--- src/rtl/screen_refresh_scheduler_if.sv ---
// Signal bundle between the refresh scheduler and its environment: frame and
// corner control, the edit handshake, the world-map RAM port and the screen-buffer row port.
interface screen_refresh_scheduler_if #(
  parameter int COLS     = 16,
  parameter int TILE_W   = 4,
  parameter int MAP_LOG2 = 7
);
  logic                     frame_start;
  logic [MAP_LOG2-1:0]      corner_x;
  logic [MAP_LOG2-1:0]      corner_y;
  logic                     edit_req;
  logic [MAP_LOG2-1:0]      edit_x;
  logic [MAP_LOG2-1:0]      edit_y;
  logic [TILE_W-1:0]        edit_id;
  logic                     edit_ack;
  logic [2*MAP_LOG2-1:0]    map_addr;
  logic                     map_we;
  logic [TILE_W-1:0]        map_wdata;
  logic [TILE_W-1:0]        map_rdata;
  logic                     row_wr_en;
  logic [3:0]               row_wr_idx;
  logic [COLS*TILE_W-1:0]   row_wr_data;
  logic                     busy;
  logic                     frame_done;

  modport master (
    input  frame_start, corner_x, corner_y, edit_req, edit_x, edit_y, edit_id, map_rdata,
    output edit_ack, map_addr, map_we, map_wdata, row_wr_en, row_wr_idx, row_wr_data,
           busy, frame_done
  );

  modport slave (
    output frame_start, corner_x, corner_y, edit_req, edit_x, edit_y, edit_id, map_rdata,
    input  edit_ack, map_addr, map_we, map_wdata, row_wr_en, row_wr_idx, row_wr_data,
           busy, frame_done
  );
endinterface

--- src/rtl/screen_refresh_scheduler.sv ---
// Copies the visible tile window from the world map RAM into the screen buffer once
// per frame, slotting game-logic tile edits in at row boundaries.
module screen_refresh_scheduler #(
  parameter int ROWS     = 12,
  parameter int COLS     = 16,
  parameter int TILE_W   = 4,
  parameter int MAP_LOG2 = 7
) (
  input  logic                       clk,
  input  logic                       reset,
  screen_refresh_scheduler_if.master bus
);
  localparam int COL_W   = $clog2(COLS);
  localparam int SHIFT_W = (COLS - 1) * TILE_W;
  localparam logic [COL_W-1:0] LAST_COL = COL_W'(COLS - 1);
  localparam logic [3:0]       LAST_ROW = 4'(ROWS - 1);

  typedef enum logic [2:0] {
    IDLE   = 3'd0,
    EDIT   = 3'd1,
    LATCH  = 3'd2,
    READ   = 3'd3,
    COMMIT = 3'd4,
    DONE   = 3'd5
  } state_t;

  state_t              state_r;
  state_t              state_s;
  logic                pending_r;
  logic                edit_ret_r;
  logic [MAP_LOG2-1:0] cx_r;
  logic [MAP_LOG2-1:0] cy_r;
  logic [MAP_LOG2-1:0] map_x_s;
  logic [MAP_LOG2-1:0] map_y_s;
  logic [3:0]          row_r;
  logic [COL_W-1:0]    col_r;
  logic [SHIFT_W-1:0]  shift_r;

  // State register
  always_ff @(posedge clk) begin
    if (reset) begin
      state_r <= IDLE;
    end else begin
      state_r <= state_s;
    end
  end

  // Pending flag, latched window corner, row/column counters and row assembly
  always_ff @(posedge clk) begin
    if (reset) begin
      pending_r  <= 1'b0;
      edit_ret_r <= 1'b0;
      cx_r       <= '0;
      cy_r       <= '0;
      row_r      <= 4'd0;
      col_r      <= '0;
      shift_r    <= '0;
    end else begin
      // A pulse arriving during LATCH belongs to the next frame, so it survives the clear.
      pending_r <= bus.frame_start | (pending_r & (state_r != LATCH));
      if (state_r != EDIT) begin
        edit_ret_r <= (state_r == COMMIT);
      end
      case (state_r)
        LATCH: begin
          cx_r  <= bus.corner_x;
          cy_r  <= bus.corner_y;
          row_r <= 4'd0;
          col_r <= '0;
        end
        READ: begin
          col_r <= col_r + COL_W'(1);
          // Read data lags the address by one cycle, so column 0 has nothing to capture yet.
          if (col_r != '0) begin
            shift_r <= {bus.map_rdata, shift_r[SHIFT_W-1:TILE_W]};
          end
        end
        COMMIT: begin
          col_r <= '0;
          if (row_r != LAST_ROW) begin
            row_r <= row_r + 4'd1;
          end
        end
        default: begin
        end
      endcase
    end
  end

  // Next-state selection
  always_comb begin
    state_s = state_r;
    case (state_r)
      IDLE: begin
        if (bus.edit_req) begin
          state_s = EDIT;
        end else if (bus.frame_start || pending_r) begin
          state_s = LATCH;
        end else begin
          state_s = IDLE;
        end
      end
      EDIT: begin
        if (edit_ret_r) begin
          state_s = READ;
        end else begin
          state_s = IDLE;
        end
      end
      LATCH: state_s = READ;
      READ: begin
        if (col_r == LAST_COL) begin
          state_s = COMMIT;
        end else begin
          state_s = READ;
        end
      end
      COMMIT: begin
        if (row_r == LAST_ROW) begin
          state_s = DONE;
        end else if (bus.edit_req) begin
          state_s = EDIT;
        end else begin
          state_s = READ;
        end
      end
      DONE: begin
        // A queued frame restarts at once unless an edit is waiting for its IDLE slot.
        if (pending_r && !bus.edit_req) begin
          state_s = LATCH;
        end else begin
          state_s = IDLE;
        end
      end
      default: state_s = IDLE;
    endcase
  end

  // Output decode
  always_comb begin
    bus.edit_ack    = 1'b0;
    bus.map_we      = 1'b0;
    bus.map_addr    = '0;
    bus.map_wdata   = '0;
    bus.row_wr_en   = 1'b0;
    bus.row_wr_idx  = 4'd0;
    bus.row_wr_data = '0;
    bus.busy        = 1'b0;
    bus.frame_done  = 1'b0;
    map_x_s         = cx_r + MAP_LOG2'(col_r);
    map_y_s         = cy_r + MAP_LOG2'(row_r);
    case (state_r)
      EDIT: begin
        bus.map_we    = 1'b1;
        bus.map_addr  = {bus.edit_y, bus.edit_x};
        bus.map_wdata = bus.edit_id;
        bus.edit_ack  = 1'b1;
        bus.busy      = edit_ret_r;
      end
      LATCH: bus.busy = 1'b1;
      READ: begin
        bus.busy     = 1'b1;
        bus.map_addr = {map_y_s, map_x_s};
      end
      COMMIT: begin
        bus.busy        = 1'b1;
        bus.row_wr_en   = 1'b1;
        bus.row_wr_idx  = row_r;
        bus.row_wr_data = {bus.map_rdata, shift_r};
      end
      DONE: begin
        bus.busy       = 1'b1;
        bus.frame_done = 1'b1;
      end
      default: begin
      end
    endcase
  end
endmodule

--- src/flat_wrapper.sv ---
// flat-port wrapper written by rule: the top's interface ports become plain ports
module screen_refresh_scheduler_flat 
#(
  parameter int ROWS     = 12,
  parameter int COLS     = 16,
  parameter int TILE_W   = 4,
  parameter int MAP_LOG2 = 7
)
  (clk, reset, bus_frame_start, bus_corner_x, bus_corner_y, bus_edit_req, bus_edit_x, bus_edit_y, bus_edit_id, bus_map_rdata, bus_edit_ack, bus_map_addr, bus_map_we, bus_map_wdata, bus_row_wr_en, bus_row_wr_idx, bus_row_wr_data, bus_busy, bus_frame_done);
  screen_refresh_scheduler_if #(.COLS(COLS), .TILE_W(TILE_W), .MAP_LOG2(MAP_LOG2)) bus_i ();
  input  logic clk;
  input  logic reset;
  input wire logic [$bits(bus_i.frame_start)-1:0] bus_frame_start;
  input wire logic [$bits(bus_i.corner_x)-1:0] bus_corner_x;
  input wire logic [$bits(bus_i.corner_y)-1:0] bus_corner_y;
  input wire logic [$bits(bus_i.edit_req)-1:0] bus_edit_req;
  input wire logic [$bits(bus_i.edit_x)-1:0] bus_edit_x;
  input wire logic [$bits(bus_i.edit_y)-1:0] bus_edit_y;
  input wire logic [$bits(bus_i.edit_id)-1:0] bus_edit_id;
  input wire logic [$bits(bus_i.map_rdata)-1:0] bus_map_rdata;
  output wire logic [$bits(bus_i.edit_ack)-1:0] bus_edit_ack;
  output wire logic [$bits(bus_i.map_addr)-1:0] bus_map_addr;
  output wire logic [$bits(bus_i.map_we)-1:0] bus_map_we;
  output wire logic [$bits(bus_i.map_wdata)-1:0] bus_map_wdata;
  output wire logic [$bits(bus_i.row_wr_en)-1:0] bus_row_wr_en;
  output wire logic [$bits(bus_i.row_wr_idx)-1:0] bus_row_wr_idx;
  output wire logic [$bits(bus_i.row_wr_data)-1:0] bus_row_wr_data;
  output wire logic [$bits(bus_i.busy)-1:0] bus_busy;
  output wire logic [$bits(bus_i.frame_done)-1:0] bus_frame_done;
  assign bus_i.frame_start = bus_frame_start;
  assign bus_i.corner_x = bus_corner_x;
  assign bus_i.corner_y = bus_corner_y;
  assign bus_i.edit_req = bus_edit_req;
  assign bus_i.edit_x = bus_edit_x;
  assign bus_i.edit_y = bus_edit_y;
  assign bus_i.edit_id = bus_edit_id;
  assign bus_i.map_rdata = bus_map_rdata;
  assign bus_edit_ack = bus_i.edit_ack;
  assign bus_map_addr = bus_i.map_addr;
  assign bus_map_we = bus_i.map_we;
  assign bus_map_wdata = bus_i.map_wdata;
  assign bus_row_wr_en = bus_i.row_wr_en;
  assign bus_row_wr_idx = bus_i.row_wr_idx;
  assign bus_row_wr_data = bus_i.row_wr_data;
  assign bus_busy = bus_i.busy;
  assign bus_frame_done = bus_i.frame_done;
  screen_refresh_scheduler #(.ROWS(ROWS), .COLS(COLS), .TILE_W(TILE_W), .MAP_LOG2(MAP_LOG2)) u_core (.clk(clk), .reset(reset), .bus(bus_i));
endmodule
--- config.mk ---
export PLATFORM = asap7
export DESIGN_NAME = screen_refresh_scheduler_flat
export DESIGN_NICKNAME = d
export VERILOG_FILES = /design/src/rtl/screen_refresh_scheduler_if.sv /design/src/rtl/screen_refresh_scheduler.sv /design/src/flat_wrapper.sv
export SDC_FILE = /design/constraint.sdc
export NUM_CORES = 1
export LEC_CHECK = 0
export BUFFER_PORTS_ARGS = -buffer_cell BUFx2_ASAP7_75t_R
export CORE_UTILIZATION = 45
export CORNER = BC
export CTS_BUF_LIST = BUFx4_ASAP7_75t_R BUFx8_ASAP7_75t_R
export CTS_CLUSTER_DIAMETER = 5
export DETAILED_ROUTE_END_ITERATION = 10
export PLACE_DENSITY = 0.7
export SLEW_MARGIN = 20
export SYNTH_ARGS = -nofsm -noshare
export SYNTH_HDL_FRONTEND = slang
export SYNTH_SLANG_ARGS = --single-unit
--- constraint.sdc ---
# times in ps, capacitances in fF
create_clock -name clk -period 290 [get_ports clk]
set_clock_uncertainty 15 [all_clocks]
set_input_delay 43.5 -clock clk [delete_from_list [all_inputs] [get_ports clk]]
set_output_delay 43.5 -clock clk [all_outputs]
set_load 0.5 [all_outputs]
* Word-level counts from Yosys, hierarchy flattened *
Cells that the tools add are included.

storage, ports and cells
  logic and storage cells = 55
  input port bits = 40
  output and inout port bits = 91
  latch bits = 0
  RAM bits = 0
  bits in registers = 87
  bits in read-only memories = 0
  memories = 0

operators by class
  order comparisons = 0
  $add $sub $neg = 4
  equal/unequal tests = 11
  shift-type cells = 0
  muxes and demuxes = 19
  reduce and logical (&&, ||, !) cells = 11
  bitwise operators = 2
  multipliers = 0
  divide/modulo/power cells = 0

operator list
  cell                   number
  $mux W64               1
  $pmux W14 S2           1
  $pmux W3 S6            1
  $pmux W4 S2            2
  $add A7 B4 Y7          2
  $mux W4                3
  $mux W3                3
  $add A4 B1 Y4 const B  2
  $eq A4 B4 Y1 const B   2
  $mux W2                4
  $eq A3 B2 Y1 const B   2
  $eq A3 B3 Y1 const B   2
  $ne A4 B4 Y1 const B   1
  $reduce_and A2 Y1      2
  $reduce_bool A2 Y1     2
  $reduce_bool A4 Y1     1
  $reduce_or A4 Y1       1
  $eq A3 B1 Y1 const B   1
  $logic_not A3 Y1       1
  $mux W1                3
  $ne A3 B1 Y1 const B   1
  $ne A3 B2 Y1 const B   1
  $ne A2 B2 Y1 const B   1
  $pmux W1 S2            1
  other kinds (6)        6

* Depth between registers and ports, before layout *
Gate-level depths: netlist of run 1.

  depth in word-level cells = 4
  gate-level depth with buffers = 8
  gate-level depth less buffers = 6

* Worst setup path before layout of run 1 *
OpenSTA, ideal clock, no wires.

  path kind = register to output
  start = register u_core.row_r[0]
  end = output port bus_map_addr[10]
  arrival = 192.7 ps
  path buffers = 1
  cell stages (with the launch flop) = 8
  setup slack = 38.8 ps
  cell sequence = DFFHQNx1 -> BUFx2 -> NOR2x1 -> FAx1 -> FAx1 -> XNOR2x2 -> XNOR2x2 -> AO32x1

on the way
  longest elaborated chain between the ends = 2

ends and longest elaborated chain
  item                    RTL line                         text
  from (decl)             screen_refresh_scheduler.sv:35   logic [3:0] row_r;
  from (signal assigned)  screen_refresh_scheduler.sv:81   row_r <= row_r + 4'd1;
  $add A7 B4 Y7           screen_refresh_scheduler.sv:151  map_y_s = cy_r + MAP_LOG2'(row_r);
  $pmux W14 S2            screen_refresh_scheduler.sv:152  case (state_r)
  to (decl)               flat_wrapper.sv:22               output wire logic [$bits(bus_i.map_addr)-1:0] bus_map_addr;

Every way passes these cells.

* Final worst setup path of run 1 *
  start = register u_core.row_r[1]
  end = output port bus_map_addr[10]

Same word-level chain as after synthesis.

==> results of run 1 <==
## cells by family after synthesis
| family | count (synthesis) | synth area share |
|---|---|---|
| and+or+nand+nor | 187 | 0.2443 |
| AOI/OAI and AO/OA | 125 | 0.2157 |
| buffers and inverters | 120 | 0.1132 |
| DFF | 87 | 0.3745 |
| xor gates and xnor gates | 15 | 0.03551 |
| adders and majority gates | 7 | 0.01679 |
## how the worst max path moves through the flow
stage / endpoint / startpoint / slack, ps / cells past startpoint
detailed placement: bus_map_addr[10] / u_core.row_r[1]$_SDFFE_PP0P_ / 17 / 7
CTS: bus_map_addr[10] / u_core.row_r[1]$_SDFFE_PP0P_ / -11 / 8
global route: bus_map_addr[10] / u_core.row_r[1]$_SDFFE_PP0P_ / -21 / 8
global placement: bus_map_addr[10] / u_core.row_r[1]$_SDFFE_PP0P_ / 20 / 7
finish: bus_map_addr[10] / u_core.row_r[1]$_SDFFE_PP0P_ / -11 / 8
floorplan: bus_map_addr[10] / u_core.row_r[0]$_SDFFE_PP0P_ / 39 / 7
## routing by layer
layer / up-vias / wire length, µm
M7: - / 0
M6: 0 / 0
M5: 2 / 62
M4: 76 / 111
M3: 282 / 634
M2: 2617 / 546
M1: 2050 / -
## cells in the mapped netlist (all sizes together)
master and n:
INV 75, OAI21 1, XOR2 7, BUF 45, AND2 74, NOR2 10
OA211 78, OA221 1, AO22 1, AO21 11, OA22 3, OA21 7
AO32 17, DFFHQN 87, OR2 3, OR5 1, OR4 4, AOI21 2
FA 3, AOI211 4, XNOR2 8, AND3 7, MAJ 4, OR3 7
AND4 3, NAND2 78
## what timing repair did
item | CTS | global route
pin swaps | 8 | 7
endpoints found under the setup margin | 59 | 8
setup buffers | 6 | 0
resized for setup | 13 | 1
endpoints found under the hold margin | 15 | 3
hold buffers | 14 | 3
## layout make-up
class | count | share of cell area
sequential | 87 | 0.3146
tap | 90 | 0.03253
multi-input combinational | 334 | 0.4315
inverter | 75 | 0.04138
clock inverter | 3 | 0.002530
timing repair buffer | 168 | 0.1592
clock buffer | 13 | 0.01825
## stage by stage
stage	setup slack [ps]	hold slack, ps	instance area [µm²]
after floorplan	38.78	24.31	67.74
after global placement	20.41	41.26	76.97
after detailed placement	16.99	41.17	76.97
after CTS	-10.61	0.1980	80.45
after global routing	-20.91	0.7141	80.69
final	-10.56	4.788	80.69
## flip-flops by register name, summed over array words and instances (netlist names)
signal             cells
u_core.col_r           4
u_core.cx_r            7
u_core.cy_r            7
u_core.edit_ret_r      1
u_core.pending_r       1
u_core.row_r           4
u_core.shift_r        60
u_core.state_r         3
## where the power goes
part           switching (µW)  internal [µW]  total [µW]
logic                    46.9           62.7         110
clock network             150            126         276
registers                11.3            466         477
total                     208            654         863
## worst max-delay path, stage by stage (launching register included)
cell and delay (ps):
DFFHQNx1 42, INVx2 14, FAx1 14, BUFx3 20
FAx1 18, XNOR2x2 26, XNOR2x2 24, AO32x1 23
BUFx3 13
==> reports/summary.txt, run 1 <==
Max_cap viols = 0
Hold depth = 3
Run status = finished with violations
Crit Reg-Reg Endpoint = u_core.shift_r[47]$_SDFFE_PP0P_
Worst setup margin = -10.56 ps
Critical path capture point type = output port
Area contributors post-synth = DFFHQNx1 (37%), OA211x2 (13%), NAND2x1 (9.9%), AND2x2 (9.6%), INVx1 (4.8%)
Cell accounting for the most synthesized area = DFFHQNx1
Residual DRC count = 0
Synth Net Count = 584
Drt first pass iters = 4
# setup viols final = 6
Clock Pin Slew Worst Setup and Hold Paths = 18 ps
Relative slew slack = 0.7473
Slew at the pin with the worst max-slew slack = 80.87 ps
Setup TNS = -22.99 ps
Number of synthesized register bits = 87
Vias post-DR = 5027
Reg2reg path depth = 5
Failing checks = negative setup slack
Clock Latency Late Sink = 48 ps
Share of the synthesized area in the top cell type = 0.3745
GRT busiest layer = M2
Unrepaired setup endpoints after global routing = yes
TritonCTS clock tree = built
Routability cong. = 0.5351
Share of cells above drive strength 1 = 0.5529
Initial DRC Count = 247
Mean cell area of the mapped netlist = 0.1252 µm²
First-pass GRT wire length = 2.199 mm
M3 usage = 0.1562
Maximum vdd drop = 3.429 mV
Drt via density = 6.529
Tot Pwr = 862.6 µW
Most frequent cells in the layout = BUFx2 (139), DFFHQNx1 (86), OA211x2 (78)
Final hold vios = 0
FMAX = 3327 MHz
CORE AREA = 148.3 µm²
Reg2Reg Setup Slack = 68 ps
Final ANT Viol Nets = 0
Final min period = 300.6 ps
Wirelength per Cell = 1.760 µm
Largest net degree at the start of global routing = 61
Most common cell after layout, fill and taps aside = BUFx2
M2 Resource Use GR = 0.1811
H-tree levels = 3
Final core utilization = 0.5441
Seq. cell area = 25.38 µm²
Worst Path Required = 232 ps
Final HPWL DP = 981.6 µm
Initial Utilization = 0.4568
Final wirelength = 1.355 mm
Worst hold start = bus_frame_start
Cell Area, Synth = 67.74 µm²
Critical R2R Launch = u_core.col_r[3]$_SDFFE_PP0P_
Total clock sinks = 87
Area used by multi-input combinational logic = 34.82 µm²
Unique masters post-synth = 32
Die span in x = 14.27 µm
# diodes = 0
Grt total ovfl = 0
Area growth syn-to-layout = 19.11%
Gr usage total = 0.08082
Final worst path period share = 1.036
CTS max path bufs = 2
Die area = 203.6 µm²
Die height = 14.27 µm
DP Cell Count = 731
Syn. warnings = 1
CP startpoint kind = flop
Post-Synthesis Cells = 541
Critical path type = reg2out
Final net count = 718
Fillcell total = 809
Layout Cells excl Fill = 770
Vias in the first global route = 4803
Row Count = 45
Worst Hold Class = in2reg
I/O Buffers = 130
Ports = 131
Critical path peak fanout = 4
Worst endpoint data arrival time = 242 ps
Sequential area share after synthesis = 0.3745
Leakage power = 0.05557 µW
GR Util M4 = 0.02581
Pwr/cell area = 10690 mW/mm²
TritonCTS Buffers = 9
Hold Path End = u_core.pending_r$_SDFF_PP0_
Clock root buffer = BUFx4
Max-slew violations = 0
Note: power is estimated with default switching activity, not from simulation.
==> run 2, diff against run 1 <==
Settings changed: CTS_BUF_LIST BUFx4_ASAP7_75t_R BUFx8_ASAP7_75t_R to BUFx16f_ASAP7_75t_R.
==> run 2 against run 1 <==
Against the previous run:
- the flow now finishes without violations
- routed wire length shrank 1.6%
- maximum frequency is 4.9% higher
- final area up 0.14%
- critical path depth is the same
- combinational power shrank 7%
- clock power grew 72%
- non-clock buffer count is 18 lower
- largest cell class unchanged
==> reports/summary.txt, run 2 (synthesized netlist as in run 1, its figures left out) <==
Clock Pin Slew Worst Setup and Hold Paths = 9 ps (was 18 ps)
Wl on M2 = 540 µm (was 546 µm)
Hold depth = 2 (was 3)
I/O Buffers = 130 (unchanged)
CP startpoint kind = flop (unchanged)
Wirelength per Cell = 1.773 µm (was 1.760 µm)
Critical path capture point type = output port (unchanged)
Final hold vios = 0 (unchanged)
DR WL M4 = 105 µm (was 111 µm)
TritonCTS Buffers = 9 (unchanged)
Most frequent cells in the layout = BUFx2 (128), DFFHQNx1 (85), OA211x2 (78) (was BUFx2 (139), DFFHQNx1 (86), OA211x2 (78))
Initial Utilization = 0.4568 (unchanged)
Crit Reg-Reg Endpoint = u_core.shift_r[47]$_SDFFE_PP0P_ (unchanged)
First-pass GRT wire length = 2.166 mm (was 2.199 mm)
Drt via density = 6.533 (was 6.529)
Worst Hold Class = in2reg (unchanged)
Top reg by flops = u_core.shift_r (unchanged)
Largest register FFs = 60 (unchanged)
Final min period = 286.5 ps (was 300.6 ps)
Biggest regs = u_core.shift_r x60, u_core.cx_r x7, u_core.cy_r x7 (unchanged)
Run status = finished clean (was finished with violations)
Final HPWL DP = 981.6 µm (unchanged)
Unrepaired setup endpoints after global routing = yes (unchanged)
Final net count = 700 (was 718)
Residual DRC count = 0 (unchanged)
Leakage power = 0.05624 µW (was 0.05557 µW)
Maximum vdd drop = 4.406 mV (was 3.429 mV)
Critical R2R Launch = u_core.col_r[3]$_SDFFE_PP0P_ (unchanged)
Worst hold start = reset (was bus_frame_start)
Area growth syn-to-layout = 19.28% (was 19.11%)
Max-slew violations = 0 (unchanged)
H-tree levels = 3 (unchanged)
# diodes = 0 (unchanged)
CORE AREA = 148.3 µm² (unchanged)
Gr usage total = 0.07953 (was 0.08082)
Row Count = 45 (unchanged)
Most common cell after layout, fill and taps aside = BUFx2 (unchanged)
Ports = 131 (unchanged)
Clock Latency Late Sink = 38 ps (was 48 ps)
Grt total ovfl = 0 (unchanged)
Share of cells above drive strength 1 = 0.5378 (was 0.5529)
Final wirelength = 1.333 mm (was 1.355 mm)
Crit-path max cell delay = 40 ps (was 42 ps)
Critical path peak fanout = 4 (unchanged)
Critical path type = reg2out (unchanged)
Vias in the first global route = 4758 (was 4803)
CP max stage cell = DFFHQNx1 (unchanged)
TritonCTS clock tree = built (unchanged)
Fillcell total = 807 (was 809)
Initial DRC Count = 177 (was 247)
Final worst path period share = 0.9881 (was 1.036)
Pwr/cell area = 13120 mW/mm² (was 10690 mW/mm²)
Final ANT Viol Nets = 0 (unchanged)
Setup TNS = 0 ps (was -22.99 ps)
Clock root buffer = BUFx16f (was BUFx4)
CP endpoint = bus_map_addr[10] (unchanged)
M3 routed WL = 621 µm (was 634 µm)
Worst setup margin = 3.451 ps (was -10.56 ps)
CTS max path bufs = 2 (unchanged)
# setup viols final = 0 (was 6)
Slew at the pin with the worst max-slew slack = 90.60 ps (was 80.87 ps)
Routability cong. = 0.5351 (unchanged)
Worst endpoint data arrival time = 228 ps (was 242 ps)
Die span in x = 14.27 µm (unchanged)
Total clock sinks = 87 (unchanged)
Worst-path cell chain = INVx2 > FAx1 > BUFx3 > FAx1 > XNOR2x2 > XNOR2x2 > AO32x1 > BUFx3 (unchanged)
Reg2Reg Setup Slack = 67 ps (was 68 ps)
Vias post-DR = 4913 (was 5027)
Max_cap viols = 0 (unchanged)
Die area = 203.6 µm² (unchanged)
Largest net degree at the start of global routing = 61 (unchanged)
CP startpoint = u_core.row_r[1]$_SDFFE_PP0P_ (unchanged)
Reg2reg path depth = 5 (unchanged)
FMAX = 3490 MHz (was 3327 MHz)
Die height = 14.27 µm (unchanged)
Drt first pass iters = 4 (unchanged)
Highest Signal Layer = M5
Place WS = 16.99 ps (unchanged)
Relative slew slack = 0.7169 (was 0.7473)
Worst Path Required = 232 ps (about the same)
## run 2: layout make-up
type	instances	area [µm²]	area share
clock buffer	9	2.887	0.03573
multi-input combinational	334	34.72	0.4296
inverter	75	3.339	0.04132
timing repair buffer	150	11.43	0.1415
clock inverter	7	0.4082	0.005052
tap	90	2.624	0.03248
sequential	87	25.40	0.3143
## run 2: report_power, final
group          internal [µW]  total, µW  switching, µW
logic                   57.5        102           44.9
registers                472        483           11.3
clock network            289        475            185
## run 2: how the worst min path moves through the flow
stage                                            to  slack (ps)
finish                 u_core.row_r[2]$_SDFFE_PP0P_           7
global route           u_core.row_r[2]$_SDFFE_PP0P_           6
CTS                    u_core.state_r[2]$_SDFF_PP0_           6
detailed placement  u_core.shift_r[14]$_SDFFE_PP0P_          41
global placement     u_core.shift_r[8]$_SDFFE_PP0P_          41
floorplan              u_core.row_r[2]$_SDFFE_PP0P_          24
## run 2: per-stage QoR
| step | instance area, µm² | std cells | utilization | hold slack [ps] | power (µW) |
|---|---|---|---|---|---|
| final | 80.80 | 752 | 0.5449 | 6.923 | 1060 |
| after global routing | 80.80 | 752 | 0.5449 | 6.329 | 1083 |
| after global placement | 76.97 | 731 | 0.5191 | 41.26 | 594.1 |
| after CTS | 80.76 | 752 | 0.5446 | 5.649 | 1066 |
| after floorplan | 67.74 | 541 | - | 24.31 | 569.0 |
| after detailed placement | 76.97 | 731 | 0.5191 | 41.17 | 594.9 |
## run 2: worst max-delay path, delay by kind of cell, from the launching register on
| kind | cells | cell delay (ps) |
|---|---|---|
| fa+ha+maj | 2 | 32 |
| buf+inv | 3 | 47 |
| flops | 1 | 40 |
| compound gates | 1 | 23 |
| xor+xnor | 2 | 50 |
## run 2: what timing repair did
action                     4_1_cts  5_1_grt
pin swaps                        2        4
setup endpoints to repair        8       22
hold buffers                     0        0
setup buffers                    5        0
gates resized for setup          4        3
## run 2: metal layers
metal | global-route usage | vias to the layer above
M1 | - | 2014
M2 | 0.1762 | 2556
M3 | 0.1540 | 267
M4 | 0.02562 | 76
M5 | 0.03288 | 0
M6 | 0 | 0
M7 | 0 | -
==> run 3, diff against run 2 <==
Settings changed: RECOVER_POWER set to 100.
==> run 3 against run 2 <==
Against the previous run:
- utilization down 0.18 points
- critical path type unchanged
- clock-buffer cell count unchanged
- global-route usage unchanged
- power about the same
- sequential power about the same
==> reports/summary.txt, run 3 (synthesized netlist as in run 1, its figures left out) <==
Pwr/cell area = 13160 mW/mm² (was 13120 mW/mm²)
Biggest regs = u_core.shift_r x60, u_core.cx_r x7, u_core.cy_r x7 (unchanged)
Final HPWL DP = 981.6 µm (unchanged)
Run status = finished clean (unchanged)
Worst hold start = reset (unchanged)
Final min period = 286.5 ps (about the same)
Slew at the pin with the worst max-slew slack = 156.3 ps (was 90.60 ps)
Critical path capture point type = output port (unchanged)
Seq. cell area = 25.40 µm² (unchanged)
Critical R2R Launch = u_core.col_r[3]$_SDFFE_PP0P_ (unchanged)
Initial Utilization = 0.4568 (unchanged)
Row Count = 45 (unchanged)
Drt first pass iters = 4 (unchanged)
TritonCTS Buffers = 9 (unchanged)
Crit Reg-Reg Endpoint = u_core.shift_r[43]$_SDFFE_PP0P_ (was u_core.shift_r[47]$_SDFFE_PP0P_)
Final core utilization = 0.5432 (was 0.5449)
Hold Path End = u_core.row_r[2]$_SDFFE_PP0P_ (unchanged)
Worst Hold Class = in2reg (unchanged)
Most common cell after layout, fill and taps aside = BUFx2 (unchanged)
Leakage power = 0.05553 µW (was 0.05624 µW)
Reg2Reg Setup Slack = 25 ps (was 67 ps)
I/O Buffers = 130 (unchanged)
Clock root buffer = BUFx16f (unchanged)
Clock Pin Slew Worst Setup and Hold Paths = 9 ps (about the same)
Wirelength per Cell = 1.771 µm (was 1.773 µm)
Gr usage total = 0.07953 (unchanged)
Final worst path period share = 0.9879 (was 0.9881)
CTS max path bufs = 2 (unchanged)
Unrepaired setup endpoints after global routing = yes (unchanged)
Largest register FFs = 60 (unchanged)
Ports = 131 (unchanged)
Max_cap viols = 0 (unchanged)
Grt total ovfl = 0 (unchanged)
Drt via density = 6.500 (was 6.533)
FMAX = 3491 MHz (was 3490 MHz)
Critical path type = reg2out (unchanged)
Tot Pwr = 1060 µW (about the same)
CP startpoint kind = flop (unchanged)
DP Cell Count = 731 (unchanged)
Final hold slack = 6.937 ps (was 6.923 ps)
Largest net degree at the start of global routing = 61 (unchanged)
Critical path peak fanout = 4 (unchanged)
Fillcell total = 812 (was 807)
Reg2reg path depth = 5 (unchanged)
Setup TNS = 0 ps (unchanged)
Total clock sinks = 87 (unchanged)
Area growth syn-to-layout = 18.90% (was 19.28%)
Routability cong. = 0.5351 (unchanged)
Relative slew slack = 0.5116 (was 0.7169)
Maximum vdd drop = 4.406 mV (about the same)
First-pass GRT wire length = 2.166 mm (unchanged)
TritonCTS clock tree = built (unchanged)
Initial DRC Count = 200 (was 177)
Most frequent cells in the layout = BUFx2 (137), DFFHQNx1 (85), OA211x2 (78) (was BUFx2 (128), DFFHQNx1 (85), OA211x2 (78))
Share of cells above drive strength 1 = 0.5363 (was 0.5378)
# diodes = 0 (unchanged)
Final hold vios = 0 (unchanged)
Die height = 14.27 µm (unchanged)
Max-slew violations = 0 (unchanged)
Layout Cells excl Fill = 752 (unchanged)
Area used by multi-input combinational logic = 34.70 µm² (was 34.72 µm²)
H-tree levels = 3 (unchanged)
Vias in the first global route = 4758 (unchanged)
Residual DRC count = 0 (unchanged)
Final ANT Viol Nets = 0 (unchanged)
Hold depth = 2 (unchanged)
Final net count = 700 (unchanged)
Top reg by flops = u_core.shift_r (unchanged)
Vias post-DR = 4888 (was 4913)
Final wirelength = 1.332 mm (was 1.333 mm)
CORE AREA = 148.3 µm² (unchanged)
Worst Path Required = 232 ps (about the same)
Clock Latency Late Sink = 38 ps (about the same)
Die span in x = 14.27 µm (unchanged)
# setup viols final = 0 (unchanged)
Die area = 203.6 µm² (unchanged)
Worst endpoint data arrival time = 228 ps (about the same)
Hold_buf cts = 0 (unchanged)
run 3: cell types whose count changed in the layout (fill, tap and decap cells not counted):
| cell | previous run | this run |
|---|---|---|
| BUFx2 | 128 | 137 |
| BUFx3 | 19 | 12 |
| BUFx6f | 3 | 1 |
| OR4x1 | 3 | 4 |
| OR4x2 | 1 | 0 |
run 3: how the worst max path moves through the flow:
stage,slack (ps),from,endpoint
after floorplan,39,u_core.row_r[0]$_SDFFE_PP0P_,bus_map_addr[10]
after global placement,20,u_core.row_r[1]$_SDFFE_PP0P_,bus_map_addr[10]
after detailed placement,17,u_core.row_r[1]$_SDFFE_PP0P_,bus_map_addr[10]
after CTS,1,u_core.row_r[1]$_SDFFE_PP0P_,bus_map_addr[10]
after global routing,-5,u_core.row_r[1]$_SDFFE_PP0P_,bus_map_addr[10]
final,4,u_core.row_r[1]$_SDFFE_PP0P_,bus_map_addr[10]
run 3: power breakdown:
group / internal, µW / total [µW] / switching (µW)
Combinational: 57.3 / 102 / 44.8
Clock: 289 / 475 / 186
Sequential: 471 / 483 / 11.3
run 3: final cells by class:
class / count / area share
clock buffer: 9 / 0.03584
clock inverter: 7 / 0.005069
inverter: 75 / 0.04146
multi-input combinational: 334 / 0.4308
sequential: 87 / 0.3154
tap: 90 / 0.03259
timing repair buffer: 150 / 0.1388
run 3: critical path: stages (launching register included):
cell and delay [ps]:
DFFHQNx1 40, INVx2 14, FAx1 14, BUFx3 20, FAx1 17, XNOR2x2 26, XNOR2x2 24, AO32x1 23
BUFx3 13
run 3: metal layers:
layer,GRT usage,vias up,wire [µm]
M7,0,-,0
M6,0,0,0
M5,0.03288,0,66
M4,0.02562,76,106
M3,0.1540,264,623
M2,0.1762,2534,535
M1,-,2014,-
run 3: repair_timing:
item,4_1_cts,5_1_grt
setup endpoints to repair,8,22
pin swaps,2,4
gates resized for setup,4,3
hold endpoints to repair,0,0
setup buffers,5,0
run 3: per-stage QoR:
step                      setup slack (ps)  cell area [µm²]
after floorplan                      38.78            67.74
after detailed placement             16.99            76.97
after CTS                            1.057            80.76
after global placement               20.41            76.97
after global routing                -4.545            80.54
final                                3.519            80.54
